`src/rtl/addsub_result_bcd_pkg.sv`:
```
// Shared types and constants for the adder/subtractor result display stage.
// Holds the FSM state encoding, iteration count and 7-segment patterns.
package addsub_result_bcd_pkg;

  typedef enum logic [1:0] {
    ST_IDLE  = 2'd0,
    ST_SHIFT = 2'd1,
    ST_DONE  = 2'd2
  } state_e;

  localparam int unsigned N_ITER = 5;
  localparam logic [2:0] ITER_LAST = 3'(N_ITER - 1);

  localparam logic [6:0] SEG_0     = 7'h3F;
  localparam logic [6:0] SEG_1     = 7'h06;
  localparam logic [6:0] SEG_2     = 7'h5B;
  localparam logic [6:0] SEG_3     = 7'h4F;
  localparam logic [6:0] SEG_4     = 7'h66;
  localparam logic [6:0] SEG_5     = 7'h6D;
  localparam logic [6:0] SEG_6     = 7'h7D;
  localparam logic [6:0] SEG_7     = 7'h07;
  localparam logic [6:0] SEG_8     = 7'h7F;
  localparam logic [6:0] SEG_9     = 7'h6F;
  localparam logic [6:0] SEG_BLANK = 7'h00;

endpackage

```
`src/rtl/addsub_result_bcd_bcd_to_7seg.sv`:
```
// BCD digit to 7-segment decoder, gfedcba active-high.
// Non-decimal codes produce a blank pattern.
module bcd_to_7seg
  import addsub_result_bcd_pkg::*;
(
  input  logic [3:0] bcd,
  output logic [6:0] seg
);

  // Pure lookup; codes 10-15 blank the display
  always_comb begin
    seg = SEG_BLANK;
    unique case (bcd)
      4'd0:    seg = SEG_0;
      4'd1:    seg = SEG_1;
      4'd2:    seg = SEG_2;
      4'd3:    seg = SEG_3;
      4'd4:    seg = SEG_4;
      4'd5:    seg = SEG_5;
      4'd6:    seg = SEG_6;
      4'd7:    seg = SEG_7;
      4'd8:    seg = SEG_8;
      4'd9:    seg = SEG_9;
      default: seg = SEG_BLANK;
    endcase
  end

endmodule

```
`src/rtl/addsub_result_bcd.sv`:
```
// Serial double-dabble conversion of a 5-bit signed-magnitude result
// into two BCD digits with registered 7-segment patterns.
module addsub_result_bcd
  import addsub_result_bcd_pkg::*;
(
  input  logic       clk,
  input  logic       rst,
  input  logic [4:0] in_mag,
  input  logic       in_neg,
  input  logic       in_valid,
  output logic       in_ready,
  output logic [3:0] out_tens,
  output logic [3:0] out_ones,
  output logic       out_neg,
  output logic [6:0] seg_tens,
  output logic [6:0] seg_ones,
  output logic       out_valid,
  input  logic       out_ready
);

  state_e      state_q, state_d;
  logic [12:0] work_q, work_d;
  logic [2:0]  cnt_q, cnt_d;
  logic        sign_q, sign_d;
  logic [3:0]  tens_q, tens_d;
  logic [3:0]  ones_q, ones_d;
  logic        neg_q, neg_d;
  logic [6:0]  segt_q, segt_d;
  logic [6:0]  sego_q, sego_d;
  logic        oval_q, oval_d;

  logic [12:0] work_adj;
  logic [12:0] work_shl;
  logic [6:0]  segt_w;
  logic [6:0]  sego_w;

  // Decoders see the nibbles the final shift will produce
  bcd_to_7seg u_seg_tens (
    .bcd (work_shl[12:9]),
    .seg (segt_w)
  );

  bcd_to_7seg u_seg_ones (
    .bcd (work_shl[8:5]),
    .seg (sego_w)
  );

  // One double-dabble step: add-3 correction then shift left
  always_comb begin
    work_adj = work_q;
    if (work_adj[8:5] >= 4'd5)
      work_adj[8:5] = work_adj[8:5] + 4'd3;
    if (work_adj[12:9] >= 4'd5)
      work_adj[12:9] = work_adj[12:9] + 4'd3;
    work_shl = work_adj << 1;
  end

  // Next-state and output-register logic
  always_comb begin
    state_d = state_q;
    work_d  = work_q;
    cnt_d   = cnt_q;
    sign_d  = sign_q;
    tens_d  = tens_q;
    ones_d  = ones_q;
    neg_d   = neg_q;
    segt_d  = segt_q;
    sego_d  = sego_q;
    oval_d  = oval_q;
    unique case (state_q)
      ST_IDLE: begin
        if (in_valid) begin
          state_d = ST_SHIFT;
          work_d  = {8'b0, in_mag};
          sign_d  = in_neg & (in_mag != 5'd0);
          cnt_d   = 3'd0;
        end
      end
      ST_SHIFT: begin
        work_d = work_shl;
        cnt_d  = cnt_q + 3'd1;
        if (cnt_q == ITER_LAST) begin
          state_d = ST_DONE;
          oval_d  = 1'b1;
          tens_d  = work_shl[12:9];
          ones_d  = work_shl[8:5];
          neg_d   = sign_q;
          segt_d  = (work_shl[12:9] == 4'd0)
                    ? SEG_BLANK : segt_w;
          sego_d  = sego_w;
        end
      end
      ST_DONE: begin
        if (out_ready) begin
          state_d = ST_IDLE;
          oval_d  = 1'b0;
        end
      end
      default: begin
        state_d = ST_IDLE;
        oval_d  = 1'b0;
      end
    endcase
  end

  // State and output registers with synchronous reset
  always_ff @(posedge clk) begin
    if (rst) begin
      state_q <= ST_IDLE;
      work_q  <= '0;
      cnt_q   <= '0;
      sign_q  <= 1'b0;
      tens_q  <= '0;
      ones_q  <= '0;
      neg_q   <= 1'b0;
      segt_q  <= SEG_BLANK;
      sego_q  <= SEG_BLANK;
      oval_q  <= 1'b0;
    end else begin
      state_q <= state_d;
      work_q  <= work_d;
      cnt_q   <= cnt_d;
      sign_q  <= sign_d;
      tens_q  <= tens_d;
      ones_q  <= ones_d;
      neg_q   <= neg_d;
      segt_q  <= segt_d;
      sego_q  <= sego_d;
      oval_q  <= oval_d;
    end
  end

  assign in_ready  = (state_q == ST_IDLE) & ~rst;
  assign out_tens  = tens_q;
  assign out_ones  = ones_q;
  assign out_neg   = neg_q;
  assign seg_tens  = segt_q;
  assign seg_ones  = sego_q;
  assign out_valid = oval_q;

endmodule

```
`config.mk`:
```
export PLATFORM = ihp-sg13g2
export DESIGN_NAME = addsub_result_bcd
export DESIGN_NICKNAME = d
export VERILOG_FILES = /design/src/rtl/addsub_result_bcd_pkg.sv /design/src/rtl/addsub_result_bcd_bcd_to_7seg.sv /design/src/rtl/addsub_result_bcd.sv
export SDC_FILE = /design/constraint.sdc
export NUM_CORES = 1
export LEC_CHECK = 0
export BUFFER_PORTS_ARGS = -buffer_cell sg13g2_buf_2
export CAP_MARGIN = 20
export CORE_AREA = 20 20 122 125
export DETAILED_ROUTE_END_ITERATION = 16
export DIE_AREA = 0 0 142 145
export PLACE_DENSITY = 0.75
export REMOVE_ABC_BUFFERS = 1
export SYNTH_ARGS = -nofsm -noshare
export SYNTH_HDL_FRONTEND = slang
export SYNTH_SLANG_ARGS = --single-unit
```
`constraint.sdc`:
```
create_clock -name clk -period 1.2 [get_ports clk]
set_clock_uncertainty 0.05 [all_clocks]
set_input_delay 0.24 -clock clk [delete_from_list [all_inputs] [get_ports clk]]
set_output_delay 0.24 -clock clk [all_outputs]
set_load 0.02 [all_outputs]
```
`ihp-sg13g2_excerpts/config.mk`:
```
# Excerpt of ihp-sg13g2/config.mk
# A value set with ?= is a default, which the design's own settings replace.
export DONT_USE_CELLS += \
sg13g2_lgcp_1 \
sg13g2_sighold \
sg13g2_slgcp_1 \
sg13g2_dfrbp_2
export MIN_ROUTING_LAYER    ?= Metal2
export MAX_ROUTING_LAYER    ?= Metal5
```
`ihp-sg13g2_excerpts/tech.lef`:
```
# Excerpt of ihp-sg13g2/lef/sg13g2_tech.lef
LAYER Metal1
  TYPE ROUTING ;
  DIRECTION HORIZONTAL ;
  PITCH 0.42 ;
  WIDTH 0.16 ;
END Metal1
LAYER Metal2
  TYPE ROUTING ;
  DIRECTION VERTICAL ;
  PITCH 0.48 ;
  WIDTH 0.20 ;
END Metal2
LAYER Metal3
  TYPE ROUTING ;
  DIRECTION HORIZONTAL ;
  PITCH 0.42 ;
  WIDTH 0.20 ;
END Metal3
LAYER Metal4
  TYPE ROUTING ;
  DIRECTION VERTICAL ;
  PITCH 0.48 ;
  WIDTH 0.20 ;
END Metal4
LAYER Metal5
  TYPE ROUTING ;
  DIRECTION HORIZONTAL ;
  PITCH 0.42 ;
  WIDTH 0.20 ;
END Metal5
# Excerpt of ihp-sg13g2/lef/sg13g2_stdcell.lef
SITE CoreSite
  CLASS CORE ;
  SIZE 0.48 BY 3.78 ;
END CoreSite
```
`ihp-sg13g2_excerpts/setRC.tcl`:
```
# Excerpt of ihp-sg13g2/setRC.tcl
# Resistance in kohm and capacitance in pF, per um of wire. Final timing uses extracted values instead.
set_layer_rc -layer Metal2 -resistance 2.53519E-03 -capacitance 1.69121E-04
set_layer_rc -layer Metal3 -resistance 1.54329E-03 -capacitance 1.82832E-04
set_layer_rc -layer Metal4 -resistance 6.31424E-04 -capacitance 1.66454E-04
set_layer_rc -layer Metal5 -resistance 6.84051E-04 -capacitance 8.57431E-05
set_wire_rc -signal -resistance 2.07259E-03 -capacitance 1.73072E-04
set_wire_rc -clock -resistance 2.48603E-03 -capacitance 1.44812E-04
```
`ihp-sg13g2_excerpts/cells.lib`:
```
/* An excerpt, not the whole library; the values are those that the flow read. Cells: for some kinds
   of gate, the type with the most total area after synthesis (run 1). Some cells of the worst setup
   path after layout (run 1) are included. Some of that path's arcs have their delay table, with
   only the index points near the path's slews and loads. The other tables are samples, cut to their
   first index points. Everything else is left out. */
/* ihp-sg13g2/lib/sg13g2_stdcell_typ_1p20V_25C.lib */
library (sg13g2_stdcell_typ_1p20V_25C) {
  delay_model : table_lookup;
  capacitive_load_unit (1,pf);
  leakage_power_unit : "1pW";
  time_unit : "1ns";
  voltage_unit : "1V";
  nom_temperature : 25;
  nom_voltage : 1.2;
  operating_conditions (sg13g2_stdcell_typ_1p20V_25C) {
    process : 1;
    temperature : 25;
    voltage : 1.2;
  }
  power_lut_template (POWER_7x7ds1) {
    variable_1 : input_transition_time;
    variable_2 : total_output_net_capacitance;
  }
  lu_table_template (TIMING_DELAY_7x7ds1) {
    variable_1 : input_net_transition;
    variable_2 : total_output_net_capacitance;
  }
  power_lut_template (passive_POWER_7x1ds1) {
    variable_1 : input_transition_time;
  }
  cell (sg13g2_a21oi_1) {
    area : 9.072;
    cell_leakage_power : 114.477;
    pin (Y) {
      direction : "output";
      function : "!((A1*A2)+B1)";
    }
    pin (A1) {
      direction : "input";
      capacitance : 0.00301392;
    }
    pin (A2) {
      direction : "input";
      capacitance : 0.00304949;
    }
    pin (B1) {
      direction : "input";
      capacitance : 0.00287829;
    }
  }
  cell (sg13g2_buf_1) {
    area : 7.2576;
    pin (X) {
      direction : "output";
      function : "A";
      timing () {
        related_pin : "A";
        timing_sense : positive_unate;
        timing_type : combinational;
        cell_fall (TIMING_DELAY_7x7ds1) {
          index_1 ("0.0186, 0.0966");
          index_2 ("0.001, 0.0234, 0.039");
          values ( \
            "0.0526983, 0.107891, 0.142774", \
            "0.0854813, 0.142136, 0.177085" \
          );
        }
      }
    }
    pin (A) {
      direction : "input";
      capacitance : 0.00226339;
    }
  }
  cell (sg13g2_dfrbpq_1) {
    area : 48.9888;
    cell_leakage_power : 510.516;
    pin (Q) {
      direction : "output";
      function : "IQ";
      timing () {
        related_pin : "CLK";
        timing_sense : non_unate;
        timing_type : rising_edge;
        cell_rise (TIMING_DELAY_7x7ds1) {
          index_1 ("0.0186, 0.0966");
          index_2 ("0.001, 0.0234, 0.039");
          values ( \
            "0.156312, 0.221556, 0.264872", \
            "0.193883, 0.259702, 0.303134" \
          );
        }
      }
    }
    pin (CLK) {
      direction : "input";
      capacitance : 0.00276968;
      internal_power () {
        rise_power (passive_POWER_7x1ds1) {
          index_1 ("0.0186, 0.0966");
          values ( \
            "0.0110468, 0.0106605" \
          );
        }
      }
    }
    pin (D) {
      direction : "input";
      capacitance : 0.00141962;
    }
    pin (RESET_B) {
      direction : "input";
      capacitance : 0.00508666;
    }
    ff (IQ,IQN) {
      clear : "RESET_B'";
      clocked_on : "CLK";
      next_state : "D";
    }
  }
  cell (sg13g2_nand2b_1) {
    area : 9.072;
    pin (Y) {
      direction : "output";
      function : "!(!A_N*B)";
      timing () {
        related_pin : "B";
        timing_sense : negative_unate;
        timing_type : combinational;
        cell_fall (TIMING_DELAY_7x7ds1) {
          index_1 ("0.0966, 0.174, 0.3294");
          index_2 ("0.001, 0.0234");
          values ( \
            "0.0611691, 0.167966", \
            "0.0754259, 0.198831", \
            "0.0940075, 0.24977" \
          );
        }
      }
    }
    pin (A_N) {
      direction : "input";
      capacitance : 0.00224218;
    }
    pin (B) {
      direction : "input";
      capacitance : 0.00302537;
    }
  }
  cell (sg13g2_nor2_1) {
    area : 7.2576;
    cell_leakage_power : 82.9235;
    pin (Y) {
      direction : "output";
      function : "!(A+B)";
      internal_power () {
        related_pin : "B";
        rise_power (POWER_7x7ds1) {
          index_1 ("0.0186, 0.0966");
          index_2 ("0.001, 0.0234, 0.039");
          values ( \
            "0.00214703, 0.00254861, 0.00255102", \
            "0.00206685, 0.00230515, 0.00233929" \
          );
        }
      }
    }
    pin (A) {
      direction : "input";
      capacitance : 0.00304068;
    }
    pin (B) {
      direction : "input";
      capacitance : 0.00291906;
    }
  }
  cell (sg13g2_nor3_1) {
    area : 9.072;
    pin (Y) {
      direction : "output";
      function : "!(A+B+C)";
      timing () {
        related_pin : "C";
        timing_sense : negative_unate;
        timing_type : combinational;
        cell_fall (TIMING_DELAY_7x7ds1) {
          index_1 ("0.0186, 0.0966");
          index_2 ("0.001, 0.0234");
          values ( \
            "0.0238641, 0.073307", \
            "0.0474234, 0.119443" \
          );
        }
      }
    }
    pin (A) {
      direction : "input";
      capacitance : 0.00301098;
    }
    pin (B) {
      direction : "input";
      capacitance : 0.00302226;
    }
    pin (C) {
      direction : "input";
      capacitance : 0.00289876;
    }
  }
  cell (sg13g2_o21ai_1) {
    area : 9.072;
    cell_leakage_power : 126.64;
    pin (Y) {
      direction : "output";
      function : "!((A1+A2)*B1)";
    }
    pin (A1) {
      direction : "input";
      capacitance : 0.00337155;
    }
    pin (A2) {
      direction : "input";
      capacitance : 0.0033406;
    }
    pin (B1) {
      direction : "input";
      capacitance : 0.00320963;
    }
  }
}
```
=== Word level (Yosys, flattened, before mapping) ===
Memory sizes are Yosys's and may differ from the RTL's. A register that Yosys moved wholly into a read port is not among the register bits.
Index checks and enable logic that the tools add are counted.

* Add/subtract/negate cells: 3
* Multipliers: 0
* Div/mod/pow operators: 0
* Magnitude comparators: 2
* Equal/unequal tests: 6
* Shifts and indexed selects: 0
* Multiplexer cells: 14
* Bitwise logic cells: 4
* Reduce and logical (&&, ||, !) cells: 9

{| class="wikitable"
|+ Operators by type and width
! kind !! number
|-
| case mux 13 bit (2 select lines) || 1
|-
| two-way mux 13 bit || 1
|-
| >= comparator 4 x 3 -> 1 bit, second input constant || 2
|-
| two-way mux 7 bit || 1
|-
| two-way mux 2 bit || 3
|-
| two-way mux 3 bit || 2
|-
| inequality test 2 bit, second input constant || 3
|-
| case mux 2 bit (3 select lines) || 1
|-
| case mux 3 bit (2 select lines) || 1
|-
| AND reduction 2 bit || 3
|-
| AND reduction 3 bit || 2
|-
| nonzero test 5 bit || 1
|-
| adder 4 x 2 -> 4 bit, second input constant || 1
|-
| zero test 4 bit || 1
|-
| two-way mux 4 bit || 1
|-
| adder 3 x 1 -> 3 bit, second input constant || 1
|-
| adder 3 x 2 -> 3 bit, second input constant || 1
|-
| equality test 3 bit, second input constant || 1
|-
| case mux 1 bit (3 select lines) || 1
|-
| bitwise AND 1 bit || 2
|-
| equality test 2 x 1 -> 1 bit, second input constant || 1
|-
| equality test 2 bit, second input constant || 1
|-
| zero test 2 bit || 1
|-
| two-way mux 1 bit || 2
|-
| other kinds (2) || 3
|}

* Register bits after elaboration: 36
* Latch bits: 0
* RAM bits: 0
* Bits in read-only memories: 224
* Input port bits: 10
* Output and inout port bits: 25
* Word-level logic and storage cells: 49
* Memories: 2

{| class="wikitable"
|+ Memory list
! name !! words !! width !! rd ports !! clocked after Yosys merged registers in !! wr ports !! RTL line !! RTL
|-
| (name not given) || 16 || 7 || 1 || 1 || 0 || addsub_result_bcd_bcd_to_7seg.sv:13 || <nowiki>unique case (bcd)</nowiki>
|-
| (name not given) || 16 || 7 || 1 || 0 || 0 || addsub_result_bcd_bcd_to_7seg.sv:13 ||
|}

=== Logic depth before layout (Yosys ltp) ===
Gate-level depths: netlist (run 1).

* Depth in word-level cells: 4
* Gate-level depth with buffers: 7
* Mapped depth without buffers: 5

=== Cells and area by module ===
Synthesis (run 1) repeated with hierarchy kept, for this count alone.

* Cells, all modules: 276
* Area, all modules: 4337.9 um2

{| class="wikitable"
|+ Modules (own cells, without submodules)
! module !! instances !! cells each !! area an instance (um2) !! seq. area each (um2)
|-
| addsub_result_bcd || 1 || 228 || 3840.8 || 2106.5
|-
| bcd_to_7seg at u_seg_tens || 1 || 24 || 252.2 || 0.0
|-
| bcd_to_7seg at u_seg_ones || 1 || 24 || 244.9 || 0.0
|}

=== Worst setup path after synthesis (run 1) ===
No wires, ideal clock.

* Path kind: register to register
* Start point: register work_q[5]
* End point: register segt_q[5], in the netlist seg_tens[5]
* Setup time: 0.119 ns
* Arrival time: 0.930 ns
* Data required time: 1.031 ns
* Path slack: 0.101 ns
* Cell stages (with the launch flop): 7
* Path buffers: 1
* Clock period less this slack: 1.099 ns
* Cell sequence: dfrbpq_1 -> buf_8 -> o21ai_1 -> xnor2_1 -> a21o_1 -> a21o_1 -> a21o_1

* Cells in the longest elaborated chain, start to end: 4
* Elaborated cells between the ends (all ways): 6
* Those cells by class: add/sub: 1; order compare: 1; mux: 2; reduce/logical: 1; memory: 1

{| class="wikitable"
|+ RTL lines
! item !! RTL line !! RTL
|-
| from (decl) || addsub_result_bcd.sv:22 || <nowiki>logic [12:0] work_q, work_d;</nowiki>
|-
| from (signal assigned) || addsub_result_bcd.sv:121 || <nowiki>work_q <= work_d;</nowiki>
|-
| adder 4 x 2 -> 4 bit / >= comparator 4 x 3 -> 1 bit (equally long branches) || addsub_result_bcd.sv:52, addsub_result_bcd.sv:51 ||
|-
| two-way mux 4 bit (*) || addsub_result_bcd.sv:51 || <nowiki>if (work_adj[8:5] >= 4'd5)</nowiki>
|-
| memory (16 x 7 bit) / zero test 4 bit (equally long branches) || -- ||
|-
| two-way mux 7 bit (*) || addsub_result_bcd.sv:89 || <nowiki>? SEG_BLANK : segt_w;</nowiki>
|-
| to (signal assigned) || addsub_result_bcd.sv:127 || <nowiki>segt_q <= segt_d;</nowiki>
|-
| to (decl) || addsub_result_bcd.sv:28 || <nowiki>logic [6:0] segt_q, segt_d;</nowiki>
|}

Mark *: on every way between the ends. The rest lies on a longest branch, timed or not.
A chain may end at the register's enable or synchronous reset.

=== Worst setup path after layout (run 1) ===
* Start point: register state_q[0]
* End point: register tens_q[2], in the netlist out_tens[2]

* Cells in the longest elaborated chain, start to end: 2

{| class="wikitable"
|+ RTL lines
! item !! RTL line !! RTL
|-
| from (decl) || addsub_result_bcd.sv:21 || <nowiki>state_e state_q, state_d;</nowiki>
|-
| from (signal assigned) || addsub_result_bcd.sv:120 || <nowiki>state_q <= state_d;</nowiki>
|-
| equality test 2 x 1 -> 1 bit || addsub_result_bcd.sv:70 || <nowiki>unique case (state_q)</nowiki>
|-
| AND reduction 2 bit (no source line) || -- ||
|-
| to (signal assigned) || addsub_result_bcd.sv:124 || <nowiki>tens_q <= tens_d;</nowiki>
|-
| to (decl) || addsub_result_bcd.sv:25 || <nowiki>logic [3:0] tens_q, tens_d;</nowiki>
|}

Every way passes these cells.

=== Use of the excerpt's cells after synthesis (run 1) ===
{| class="wikitable"
|+ Cells by type
! cell type !! number !! area (um2)
|-
| dfrbpq_1 || 43 || 2106.5
|-
| nor2_1 || 46 || 333.8
|-
| o21ai_1 || 30 || 272.2
|-
| a21oi_1 || 25 || 226.8
|-
| nor3_1 || 17 || 154.2
|-
| buf_1 || 20 || 145.2
|-
| nand2b_1 || 9 || 81.6
|-
| types not in the excerpt (22) || 120 || 1247.7
|-
| all cells || 310 || 4568.1
|}

=== Worst setup path after layout (run 1), arc by arc ===
With extracted wires. A load is pins plus wire; the timer also models wire resistance, so a delay can differ from the table's value at that load.

* Path kind: register to register
* Launch clock arrival: 0.2335 ns

{| class="wikitable"
|+ Arcs
! cell type !! arc !! transitions !! wire delay to the input (ns) !! input slew (ns) !! output load (pF) !! arc delay (ns)
|-
| dfrbpq_1 || CLK to Q || rise to rise || 0.0000 || 0.0442 || 0.0246 || 0.2373
|-
| nand2b_1 || B to Y || rise to fall || 0.0003 || 0.1058 || 0.0172 || 0.1413
|-
| or3_2 || C to X || fall to fall || 0.0001 || 0.1164 || 0.0433 || 0.2672
|-
| buf_4 || A to X || fall to fall || 0.0007 || 0.1098 || 0.0433 || 0.1336
|-
| buf_1 || A to X || fall to fall || 0.0008 || 0.0486 || 0.0068 || 0.0797
|-
| nor2_1 || A to Y || fall to rise || 0.0000 || 0.0310 || 0.0043 || 0.0652
|-
| nor3_1 || C to Y || rise to fall || 0.0000 || 0.0620 || 0.0050 || 0.0482
|}

* Arrival time: 1.2080 ns
* Data required time: 1.2647 ns
* Path slack: 0.0566 ns

==> reports/qor.csv, run 1 <==
stage,metric,value,unit
outcome,status,finished clean,
worst_setup_path,CP max stage delay,0.27,ns
worst_setup_path,Worst Path Max Fanout,8,
final_layout,n_diodes,0,
timing,worst-margin pin slew,0.1959,ns
worst_hold_path,Min-Delay Path Depth,4,
timing,slew margin rel.,92.19,%
global_routing,vias in the first global route,2410,
worst_setup_path,Worst path depth,6,
final_layout,Finished Cell Area,5521,um2
worst_hold_path,hold crit path type,in2reg,
clock_network,CTS root buffer,buf_4,
worst_setup_path,CP endpoint kind,register,
logic_synthesis,syn_area_per_cell,14.74,um2
timing,RSZ-0062 raised after global routing,no,
worst_setup_path,crit path max-delay cell type,or3_2,
logic_synthesis,mapped cell area,4569,um2
timing,Fin. Hold Viols,0,
global_routing,largest net degree at the start of global routing,9,
clock_network,clock latency on the worst-skew pair,0.24,ns
timing,min cycle time layout,1.143,ns
die,Die ar.,20590,um2
final_layout,Layout area overhead,20.85,%
logic_synthesis,top cell type's share of synthesized area,46.11,%
timing,final setup vio count,0,
routing,DRC viols,0,
die,Die Wd,142,um
placed_design,hpwl dp,6759,um
clock_network,Clock Sink Count,43,
clock_network,H-tree depth,3,
worst_setup_path,CP Class,reg2reg,
timing,Fmax,874.6,MHz
clock_network,CTS Hold Buffers Added,0,
power,LEAKAGE,0.3202,uW
placed_design,IO buf count,34,
logic_synthesis,Cells after Synth,310,
timing,pins over their fanout limit,0,
worst_setup_path,CP cell instances,nand2b_1 > or3_2 > buf_4 > buf_1 > nor2_1 > nor3_1,
clock_network,setup bufs post-CTS,0,
global_routing,overall routing resource usage,5.912,%
logic_synthesis,Post-synth top flop,dfrbpq_1,
power,VDD IR-drop max,0.004816,V
placed_design,Area after DPL,5354,um2
die,die height,145,um
logic_synthesis,Netlist cell types,29,
die,I/O pins,35,
worst_setup_path,cell depth of the worst flop-to-flop path,6,
worst_setup_path,Required @ worst endpoint,1.26,ns
die,cell row count,27,
final_layout,layout cell share with drive strength beyond 1,13.74,%
logic_synthesis,"area leader, netlist",dfrbpq_1,
logic_synthesis,Synthesis Warnings,1,
die,Starting Density,43.99,%
clock_network,"Reg clk slew, reported paths",0.04,ns
clock_network,CTS tree,done,
worst_setup_path,FF-to-FF setup slack,0.06,ns
clock_network,total CTS buffers,9,
logic_synthesis,register area share after synthesis,46.11,%
global_routing,grt ovf,0,
routing,post-DR vias/cell,5.592,
timing,period utilisation layout,95.28,%
worst_setup_path,Top delay family on crit path,simple AND/OR/NAND/NOR gates,
final_layout,most frequent cells in the layout,"nor2_1, tiehi, buf_2, dfrbpq_1, buf_1",
job,Max Cap Violations,0,
power,total power,2748,uW
placed_design,Placer Congestion,0.5099,
timing,"Slew Viols, Final",0,
logic_synthesis,synthesized flop and latch total,43,
logic_synthesis,most area-consuming cells after synthesis,"dfrbpq_1, nor2_1, o21ai_1, a21oi_1, nand2_1",
die,n_taps,0,
worst_setup_path,CP Launch Type,register,
final_layout,"commonest non-fill, non-tap cell in the layout",nor2_1,
global_routing,first-pass GRT wire length,13910,um
routing,total wire length,8618,um
timing,Post-Route Setup TNS,0,ns
routing,routed wire length per instance,20.42,um
routing,DR pass1 iterations,4,
routing,initial DRC count,147,
worst_setup_path,crit path DAT,1.21,ns
final_layout,post-layout net count,429,
global_routing,initial antenna violation count,0,
die,Core ar.,10390,um2
worst_setup_path,critical path buffer and inverter count,2,
clock_network,CTS max path bufs,2,
power,Cell Pwr Density,497.7,nW/um2
routing,DRT antenna net count,0,
routing,via count,2360,
[report_power, final]
part           internal [uW]  switching (uW)  total, uW
combinational           60.3            91.6        152
clock                    288             338        626
sequential              1960            11.5       1970
total                   2310             441       2750
[final timing paths]
path / startpoint / end
worst max-delay path: state_q[0]$_SDFFE_PP0P_ / out_tens[2]$_SDFFE_PP0P_
worst min-delay path: out_ready / state_q[1]$_SDFFE_PP0P_
worst max register to register: state_q[0]$_SDFFE_PP0P_ / out_tens[2]$_SDFFE_PP0P_
worst min register to register: seg_tens[2]$_SDFFE_PP0P_ / seg_tens[2]$_SDFFE_PP0P_
[synthesized netlist by cell type (all sizes together), types with 2 or more instances]
cell	instances
nor2b	12
nor3	18
o21ai	30
a21o	6
nand3	8
a22oi	15
nor4	2
a21oi	25
or2	6
nand4	4
xnor2	4
dfrbpq	43
nand2b	9
a221oi	3
or3	2
nand2	27
buf	25
mux2	10
nor2	46
or4	2
inv	9
[cells by family after synthesis]
logic type	Yosys count	synth area share, %
xor+xnor	5	1.589
mux	10	3.972
buf+inv	34	5.680
simple gates	138	25.38
compound gates	79	17.11
flops	43	46.11
other cells	1	0.1589
[cell type report]
cell class | instances | area (um2)
clock buffers | 9 | 130.6
clock inverters | 5 | 27.22
fillers | 625 | 4864
inverters | 9 | 48.99
multi-input cells | 232 | 2197
flip-flops and latches | 43 | 2108
tie cells | 43 | 312.1
repair buffers | 81 | 696.7
[through the flow]
| stage | hold slack, ns | instances | utilization (%) | setup WS, ns |
|---|---|---|---|---|
| floorplan | 0.2175 | 327 | - | 0.001438 |
| global placement | 0.2272 | 408 | 51.55 | 0.09731 |
| detailed placement | 0.2318 | 408 | 51.55 | 0.05547 |
| CTS | 0.1628 | 422 | 53.07 | 0.03647 |
| global route | 0.1569 | 422 | 53.16 | 0.0002816 |
| finish | 0.1735 | 422 | 53.16 | 0.05663 |
[flip-flops by register name, summed over array words and instances, names as in the netlist]
| register | cells |
|---|---|
| work_q | 13 |
| seg_ones | 7 |
| seg_tens | 7 |
| out_ones | 4 |
| out_tens | 4 |
| cnt_q | 3 |
| state_q | 2 |
| out_neg | 1 |
| out_valid | 1 |
| sign_q | 1 |
[tightest hold or removal path, cell delays in order]
cell and delay, ns:
buf_2 0.05, nor2_1 0.04, nand2_1 0.04, a21oi_1 0.06
[per-layer routing]
layer / up-vias / wire length (um) / global-route usage [%]
Metal5: - / 0 / 0
Metal4: 0 / 160 / 0
Metal3: 40 / 3994 / 9.677
Metal2: 1040 / 4464 / 14.45
Metal1: 1280 / - / -
[repair_timing]
item,in CTS,in global routing
gates resized for setup,0,5
setup endpoints to repair,0,10
endpoints found under the hold margin,0,0
Power figures use the tool's default switching activity.
==> inputs of run 2 (changes only) <==
MAX_ROUTING_LAYER = Metal4   (was not set)
==> run 2 against run 1 <==
First-iteration DRC count fell by 8.8%. Clock power is essentially flat. Hold slack got worse by 0.0013 ns. Worst setup slack better by 0.0023 ns. Global-route usage up 2.3 points. Sequential cell count unchanged. Largest power group unchanged.
==> reports/qor.csv, run 2 (same netlist as run 1, synthesis figures left out) <==
stage,metric,value,unit,change
worst_setup_path,CP endpoint kind,register,,
power,Cell Pwr Density,497.5,nW/um2,about the same
timing,slew margin rel.,92.08,%,-0.10 points
timing,Post-Route Setup TNS,0,ns,unchanged
final_layout,"commonest non-fill, non-tap cell in the layout",nor2_1,,
global_routing,overall routing resource usage,8.176,%,+2.3 points
die,I/O pins,35,,unchanged
worst_setup_path,CP Class,reg2reg,,
die,Starting Density,43.99,%,unchanged
die,Die Wd,142,um,unchanged
global_routing,initial antenna violation count,0,,unchanged
routing,total wire length,8626,um,about the same
worst_hold_path,Min-Delay Path Depth,4,,unchanged
routing,DRT antenna net count,0,,unchanged
timing,min cycle time layout,1.141,ns,-0.002282 ns
routing,post-DR vias/cell,5.630,,+0.68%
timing,final setup vio count,0,,unchanged
clock_network,CTS max path bufs,2,,unchanged
job,Max Cap Violations,0,,unchanged
worst_hold_path,hold crit path type,in2reg,,
die,cell row count,27,,unchanged
worst_setup_path,Top delay family on crit path,simple AND/OR/NAND/NOR gates,,
global_routing,grt ovf,0,,unchanged
final_layout,most frequent cells in the layout,"nor2_1, tiehi, buf_2, dfrbpq_1, buf_1",,
clock_network,H-tree depth,3,,unchanged
clock_network,CTS root buffer,buf_4,,
final_layout,n_diodes,0,,unchanged
clock_network,total CTS buffers,9,,unchanged
worst_setup_path,critical path buffer and inverter count,2,,unchanged
clock_network,CTS tree,done,,
worst_setup_path,crit path DAT,1.20,ns,about the same
outcome,status,finished clean,,
final_layout,Layout area overhead,20.85,%,unchanged
timing,"Slew Viols, Final",0,,unchanged
worst_setup_path,CP Launch Type,register,,
power,VDD IR-drop max,0.004824,V,+0.16%
timing,Fin. Hold Viols,0,,unchanged
global_routing,vias in the first global route,2423,,+0.54%
final_layout,largest register by flop count,work_q,,
final_layout,layout cell share with drive strength beyond 1,13.74,%,unchanged
worst_setup_path,Required @ worst endpoint,1.26,ns,about the same
timing,Fmax,876.4,MHz,+0.20%
die,Core ar.,10390,um2,unchanged
clock_network,clock latency on the worst-skew pair,0.24,ns,about the same
die,n_taps,0,,unchanged
clock_network,"Reg clk slew, reported paths",0.04,ns,about the same
worst_setup_path,Worst Path Max Fanout,8,,unchanged
global_routing,largest net degree at the start of global routing,9,,unchanged
routing,DR pass1 iterations,4,,unchanged
worst_setup_path,Worst path depth,6,,unchanged
clock_network,setup bufs post-CTS,0,,unchanged
final_layout,Largest register FFs,13,,unchanged
timing,RSZ-0062 raised after global routing,no,,
placed_design,Placer Congestion,0.6302,,+24%
final_layout,Final Core Density,53.16,%,unchanged
clock_network,Clock Sink Count,43,,unchanged
timing,period utilisation layout,95.09,%,-0.19 points
timing,worst-margin pin slew,0.1985,ns,+0.002618 ns
routing,via count,2376,,+0.68%
placed_design,hpwl dp,6759,um,unchanged
global_routing,first-pass GRT wire length,13950,um,+0.26%
worst_setup_path,cell depth of the worst flop-to-flop path,6,,unchanged
routing,initial DRC count,134,,-8.8%
power,LEAKAGE,0.3202,uW,unchanged
worst_setup_path,crit path max-delay cell type,or3_2,,
timing,pins over their fanout limit,0,,unchanged
placed_design,IO buf count,34,,unchanged
worst_setup_path,CP cell instances,nand2b_1 > or3_2 > buf_4 > buf_1 > nor2_1 > nor3_1,,
final_layout,post-layout net count,429,,unchanged
routing,routed wire length per instance,20.44,um,about the same
routing,DRC viols,0,,unchanged
die,Die ar.,20590,um2,unchanged
worst_setup_path,CP max stage delay,0.26,ns,about the same
die,die height,145,um,unchanged
## run 2: metal layers
layer,global-route usage [%],vias up,wire (um)
Metal2,14.43,1047,4426
Metal3,9.677,45,4011
Metal4,0,0,189
Metal1,-,1284,-
Metal5,-,-,0
## run 2: power breakdown
part	internal, uW	total (uW)	switching, uW
Clock	288	625	337
Sequential	1960	1970	11.5
Combinational	60.3	152	91.6
Total	2310	2750	440
## run 2: metrics by stage
stage | setup WS (ns) | hold WS, ns | cells | power [uW] | area (um2)
floorplan | 0.001438 | 0.2175 | 327 | 2082 | 4663
global placement | 0.09731 | 0.2272 | 408 | 2141 | 5354
detailed placement | 0.05547 | 0.2318 | 408 | 2143 | 5354
CTS | 0.03647 | 0.1628 | 422 | 2770 | 5512
global route | 0.00005984 | 0.1569 | 422 | 2848 | 5521
finish | 0.05891 | 0.1722 | 422 | 2747 | 5521
## run 2: layout make-up
| cell class | instances | area, um2 |
|---|---|---|
| repair buffers | 81 | 696.7 |
| tie cells | 43 | 312.1 |
| inverters | 9 | 48.99 |
| clock inverters | 5 | 27.22 |
| flip-flops and latches | 43 | 2108 |
| fillers | 625 | 4864 |
| clock buffers | 9 | 130.6 |
| multi-input cells | 232 | 2197 |
## run 2: final timing paths
check,from,to,slack (ns)
worst min register to register,seg_tens[2]$_SDFFE_PP0P_,seg_tens[2]$_SDFFE_PP0P_,0.24
worst min-delay path,out_ready,state_q[1]$_SDFFE_PP0P_,0.17
worst max-delay path,state_q[0]$_SDFFE_PP0P_,out_tens[2]$_SDFFE_PP0P_,0.06
worst max register to register,state_q[0]$_SDFFE_PP0P_,out_tens[2]$_SDFFE_PP0P_,0.06
## run 2: timing repair
item / CTS / global route
setup endpoints to repair: 0 / 10
hold buffers: 0 / 0
gates resized for setup: 0 / 5
## run 2: worst register-to-register path: cells and delay by family (launching register included)
family	cells	stage delay (ns)
flops	1	0.24
simple gates	4	0.52
buf+inv	2	0.21
==> inputs of run 3 (changes only) <==
ABC_AREA = 1   (was not set)
CORE_AREA = 25 25 120 123   (was 20 20 122 125)
DIE_AREA = 0 0 145 148   (was 0 0 142 145)
PLACE_DENSITY = 0.77   (was 0.75)
==> run 3 against run 2 <==
The flow now finishes with violations (negative setup slack). Via count fell by 12%. Hold slack got worse by 0.023 ns. Clock power fell by 3.2%. Critical endpoint is now seg_ones[3]$_SDFFE_PP0P_. Largest cell class is now flip-flops and latches.
==> reports/qor.csv, run 3 <==
stage,metric,value,unit,change
power,LEAKAGE,0.2536,uW,-21%
logic_synthesis,Post-synth top flop,dfrbpq_1,,
placed_design,IO buf count,34,,unchanged
timing,Fin. Hold Viols,0,,unchanged
worst_hold_path,hold crit path type,in2reg,,
global_routing,first-pass GRT wire length,12020,um,-14%
global_routing,largest net degree at the start of global routing,9,,unchanged
global_routing,grt ovf,0,,unchanged
timing,pins over their fanout limit,0,,unchanged
logic_synthesis,Synthesis Warnings,1,,unchanged
worst_setup_path,critical path buffer and inverter count,4,,+2
logic_synthesis,most area-consuming cells after synthesis,"dfrbpq_1, nand2_1, a21oi_1, o21ai_1, nor2_1",,
worst_setup_path,CP max stage delay,0.19,ns,-0.07 ns
timing,"Slew Viols, Final",0,,unchanged
clock_network,CTS root buffer,buf_4,,
die,Die Wd,145,um,+2.1%
die,die height,148,um,+2.1%
final_layout,Largest register FFs,13,,unchanged
routing,DRT antenna net count,0,,unchanged
logic_synthesis,mapped cell area,3975,um2,-13%
logic_synthesis,Cells after Synth,267,,-14%
placed_design,hpwl dp,5839,um,-14%
timing,RSZ-0062 raised after global routing,yes,,
final_layout,n_diodes,0,,unchanged
final_layout,Post-Layout Cell Count,401,,-5.0%
worst_setup_path,crit path max-delay cell type,dfrbpq_1,,
logic_synthesis,top cell type's share of synthesized area,52.99,%,+6.9 points
clock_network,Clock Sink Count,43,,unchanged
routing,Metal4 wire len,269,um,+42%
outcome,status,"finished, violations left",,
logic_synthesis,syn_area_per_cell,14.89,um2,+1.0%
timing,slew margin rel.,91.07,%,-1.0 points
final_layout,Layout area overhead,30.90,%,
routing,wl on Metal2,4358,um,-1.5%
routing,total wire length,7833,um,-9.2%
global_routing,overall routing resource usage,6.840,%,-1.3 points
routing,DR pass1 iterations,5,,+1
power,VDD IR-drop max,0.004841,V,+0.35%
global_routing,vias in the first global route,2068,,-15%
final_layout,"commonest non-fill, non-tap cell in the layout",tiehi,,
worst_setup_path,crit path DAT,1.31,ns,+0.11 ns
placed_design,Setup WS pre-CTS,-0.02844,ns,-0.08392 ns
routing,post-DR vias/cell,5.207,,-7.5%
worst_setup_path,Top delay family on crit path,buffers and inverters,,
die,Core ar.,8936,um2,-14%
clock_network,CTS max path bufs,2,,unchanged
timing,period utilisation layout,104.3,%,+9.2 points
final_layout,most frequent cells in the layout,"tiehi, buf_2, buf_1, dfrbpq_1, nand2_1",,
worst_setup_path,CP cell instances,buf_1 > buf_1 > inv_1 > xnor2_1 > buf_2 > nand2_2 > nand3_1 > nand2_2 > nand2_2 > a21oi_2,,
timing,worst setup margin,-0.05208,ns,-0.1110 ns
routing,DRC viols,0,,unchanged
worst_setup_path,"most used cell, CP",nand2_2,,
logic_synthesis,synthesized flop and latch total,43,,unchanged
routing,routed wire length per instance,19.53,um,-4.4%
die,cell row count,25,,-7.4%
routing,initial DRC count,122,,-9.0%
logic_synthesis,most common cell in the synthesized netlist,nand2_1,,
logic_synthesis,register area share after synthesis,52.99,%,+6.9 points
routing,via count,2088,,-12%
power,Cell Pwr Density,522.6,nW/um2,+5.0%
worst_setup_path,Worst Path Max Fanout,4,,-4
die,I/O pins,35,,unchanged
job,Max Cap Violations,0,,unchanged
timing,final setup vio count,3,,+3
placed_design,Placer Congestion,0.5981,,-5.1%
die,n_taps,0,,unchanged
final_layout,layout cell share with drive strength beyond 1,24.69,%,+11 points
worst_setup_path,CP Launch Type,register,,
routing,WL Metal3,3206,um,-20%
clock_network,H-tree depth,3,,unchanged
worst_setup_path,CP Class,reg2reg,,
die,Die ar.,21460,um2,+4.2%
global_routing,initial antenna violation count,0,,unchanged
power,total power,2719,uW,-1.0%
logic_synthesis,Netlist cell types,22,,-24%
clock_network,total CTS buffers,9,,unchanged
clock_network,clock latency on the worst-skew pair,0.23,ns,about the same
timing,Fmax,798.7,MHz,-8.9%
placed_design,# placed instances,363,,-11%
timing,worst-margin pin slew,0.2239,ns,+0.02537 ns
timing,hold_ws,0.1496,ns,-0.02255 ns
final_layout,largest register by flop count,work_q,,
worst_setup_path,Required @ worst endpoint,1.25,ns,about the same
logic_synthesis,list of most frequent post-synthesis cells,"nand2_1, dfrbpq_1, a21oi_1",,
die,Starting Density,44.49,%,+0.50 points
timing,min cycle time layout,1.252,ns,+0.1110 ns
clock_network,"Reg clk slew, reported paths",0.04,ns,about the same
logic_synthesis,"area leader, netlist",dfrbpq_1,,
timing,Post-Route Setup TNS,-0.1114,ns,-0.1114 ns
clock_network,CTS tree,done,,
outcome,failing checks,negative setup slack,,
worst_setup_path,CP endpoint kind,register,,
final_layout,post-layout net count,408,,-4.9%
## run 3: changes by cell type after synthesis, sizes merged, moves of 5 or more
cell,before,now
nor3,18,3
nor2,46,34
buf,25,9
o21ai,30,25
nand2b,9,2
a21oi,25,39
inv,9,25
or2,6,0
mux2,10,0
a22oi,15,10
nand2,27,57
a21o,6,0
## run 3: final cells by class
class | count | area [um2]
tie | 43 | 312.1
sequential | 43 | 2110
clock inverter | 5 | 27.22
inverter | 25 | 147.0
timing repair buffer | 87 | 738.5
fill | 514 | 3732
multi-input combinational | 189 | 1738
clock buffer | 9 | 130.6
## run 3: logic make-up after synthesis
group,synth area share (%)
other,0.1826
AOI/OAI and AO/OA,17.75
and+or+nand+nor,22.64
DFF,52.99
xor gates and xnor gates,1.095
buffers and inverters,5.341
## run 3: stage by stage
stage	utilization, %	area (um2)
3_5_place_dp	53.04	4739
3_3_place_gp	53.04	4739
4_1_cts	55.49	4959
2_1_floorplan	-	4208
6_report	58.23	5204
5_1_grt	58.23	5204
## run 3: layer usage
layer | vias up | part of all wire (%) | GRT usage [%]
Metal5 | - | 0 | -
Metal4 | 0 | 3.4 | 0
Metal3 | 51 | 41 | 7.841
Metal2 | 906 | 56 | 12.34
Metal1 | 1131 | - | -
## run 3: repair_timing
item,in CTS,in global routing
endpoints found under the setup margin,8,23
hold buffers,0,0
pin swaps,6,28
endpoints found under the hold margin,0,0
gates resized for setup,4,32
setup buffers,7,18
## run 3: worst paths after layout
kind | start | endpoint | slack [ns] | cells after the start
worst max-delay path | work_q[5]$_SDFFE_PP0P_ | seg_ones[3]$_SDFFE_PP0P_ | -0.05 | 10
worst min-delay path | in_neg | sign_q$_SDFFE_PP0P_ | 0.15 | 3
worst max register to register | work_q[5]$_SDFFE_PP0P_ | seg_ones[3]$_SDFFE_PP0P_ | -0.05 | 10
worst min register to register | out_ones[0]$_SDFFE_PP0P_ | out_ones[0]$_SDFFE_PP0P_ | 0.24 | 2
## run 3: where the power goes
group | internal (uW) | switching, uW | total, uW
combinational | 45.8 | 92.8 | 139
sequential | 1960 | 12.0 | 1980
clock | 288 | 317 | 605
## run 3: tightest hold or removal path: stages
cell	delay, ns
buf_2	0.06
o21ai_1	0.04
a21oi_1	0.06
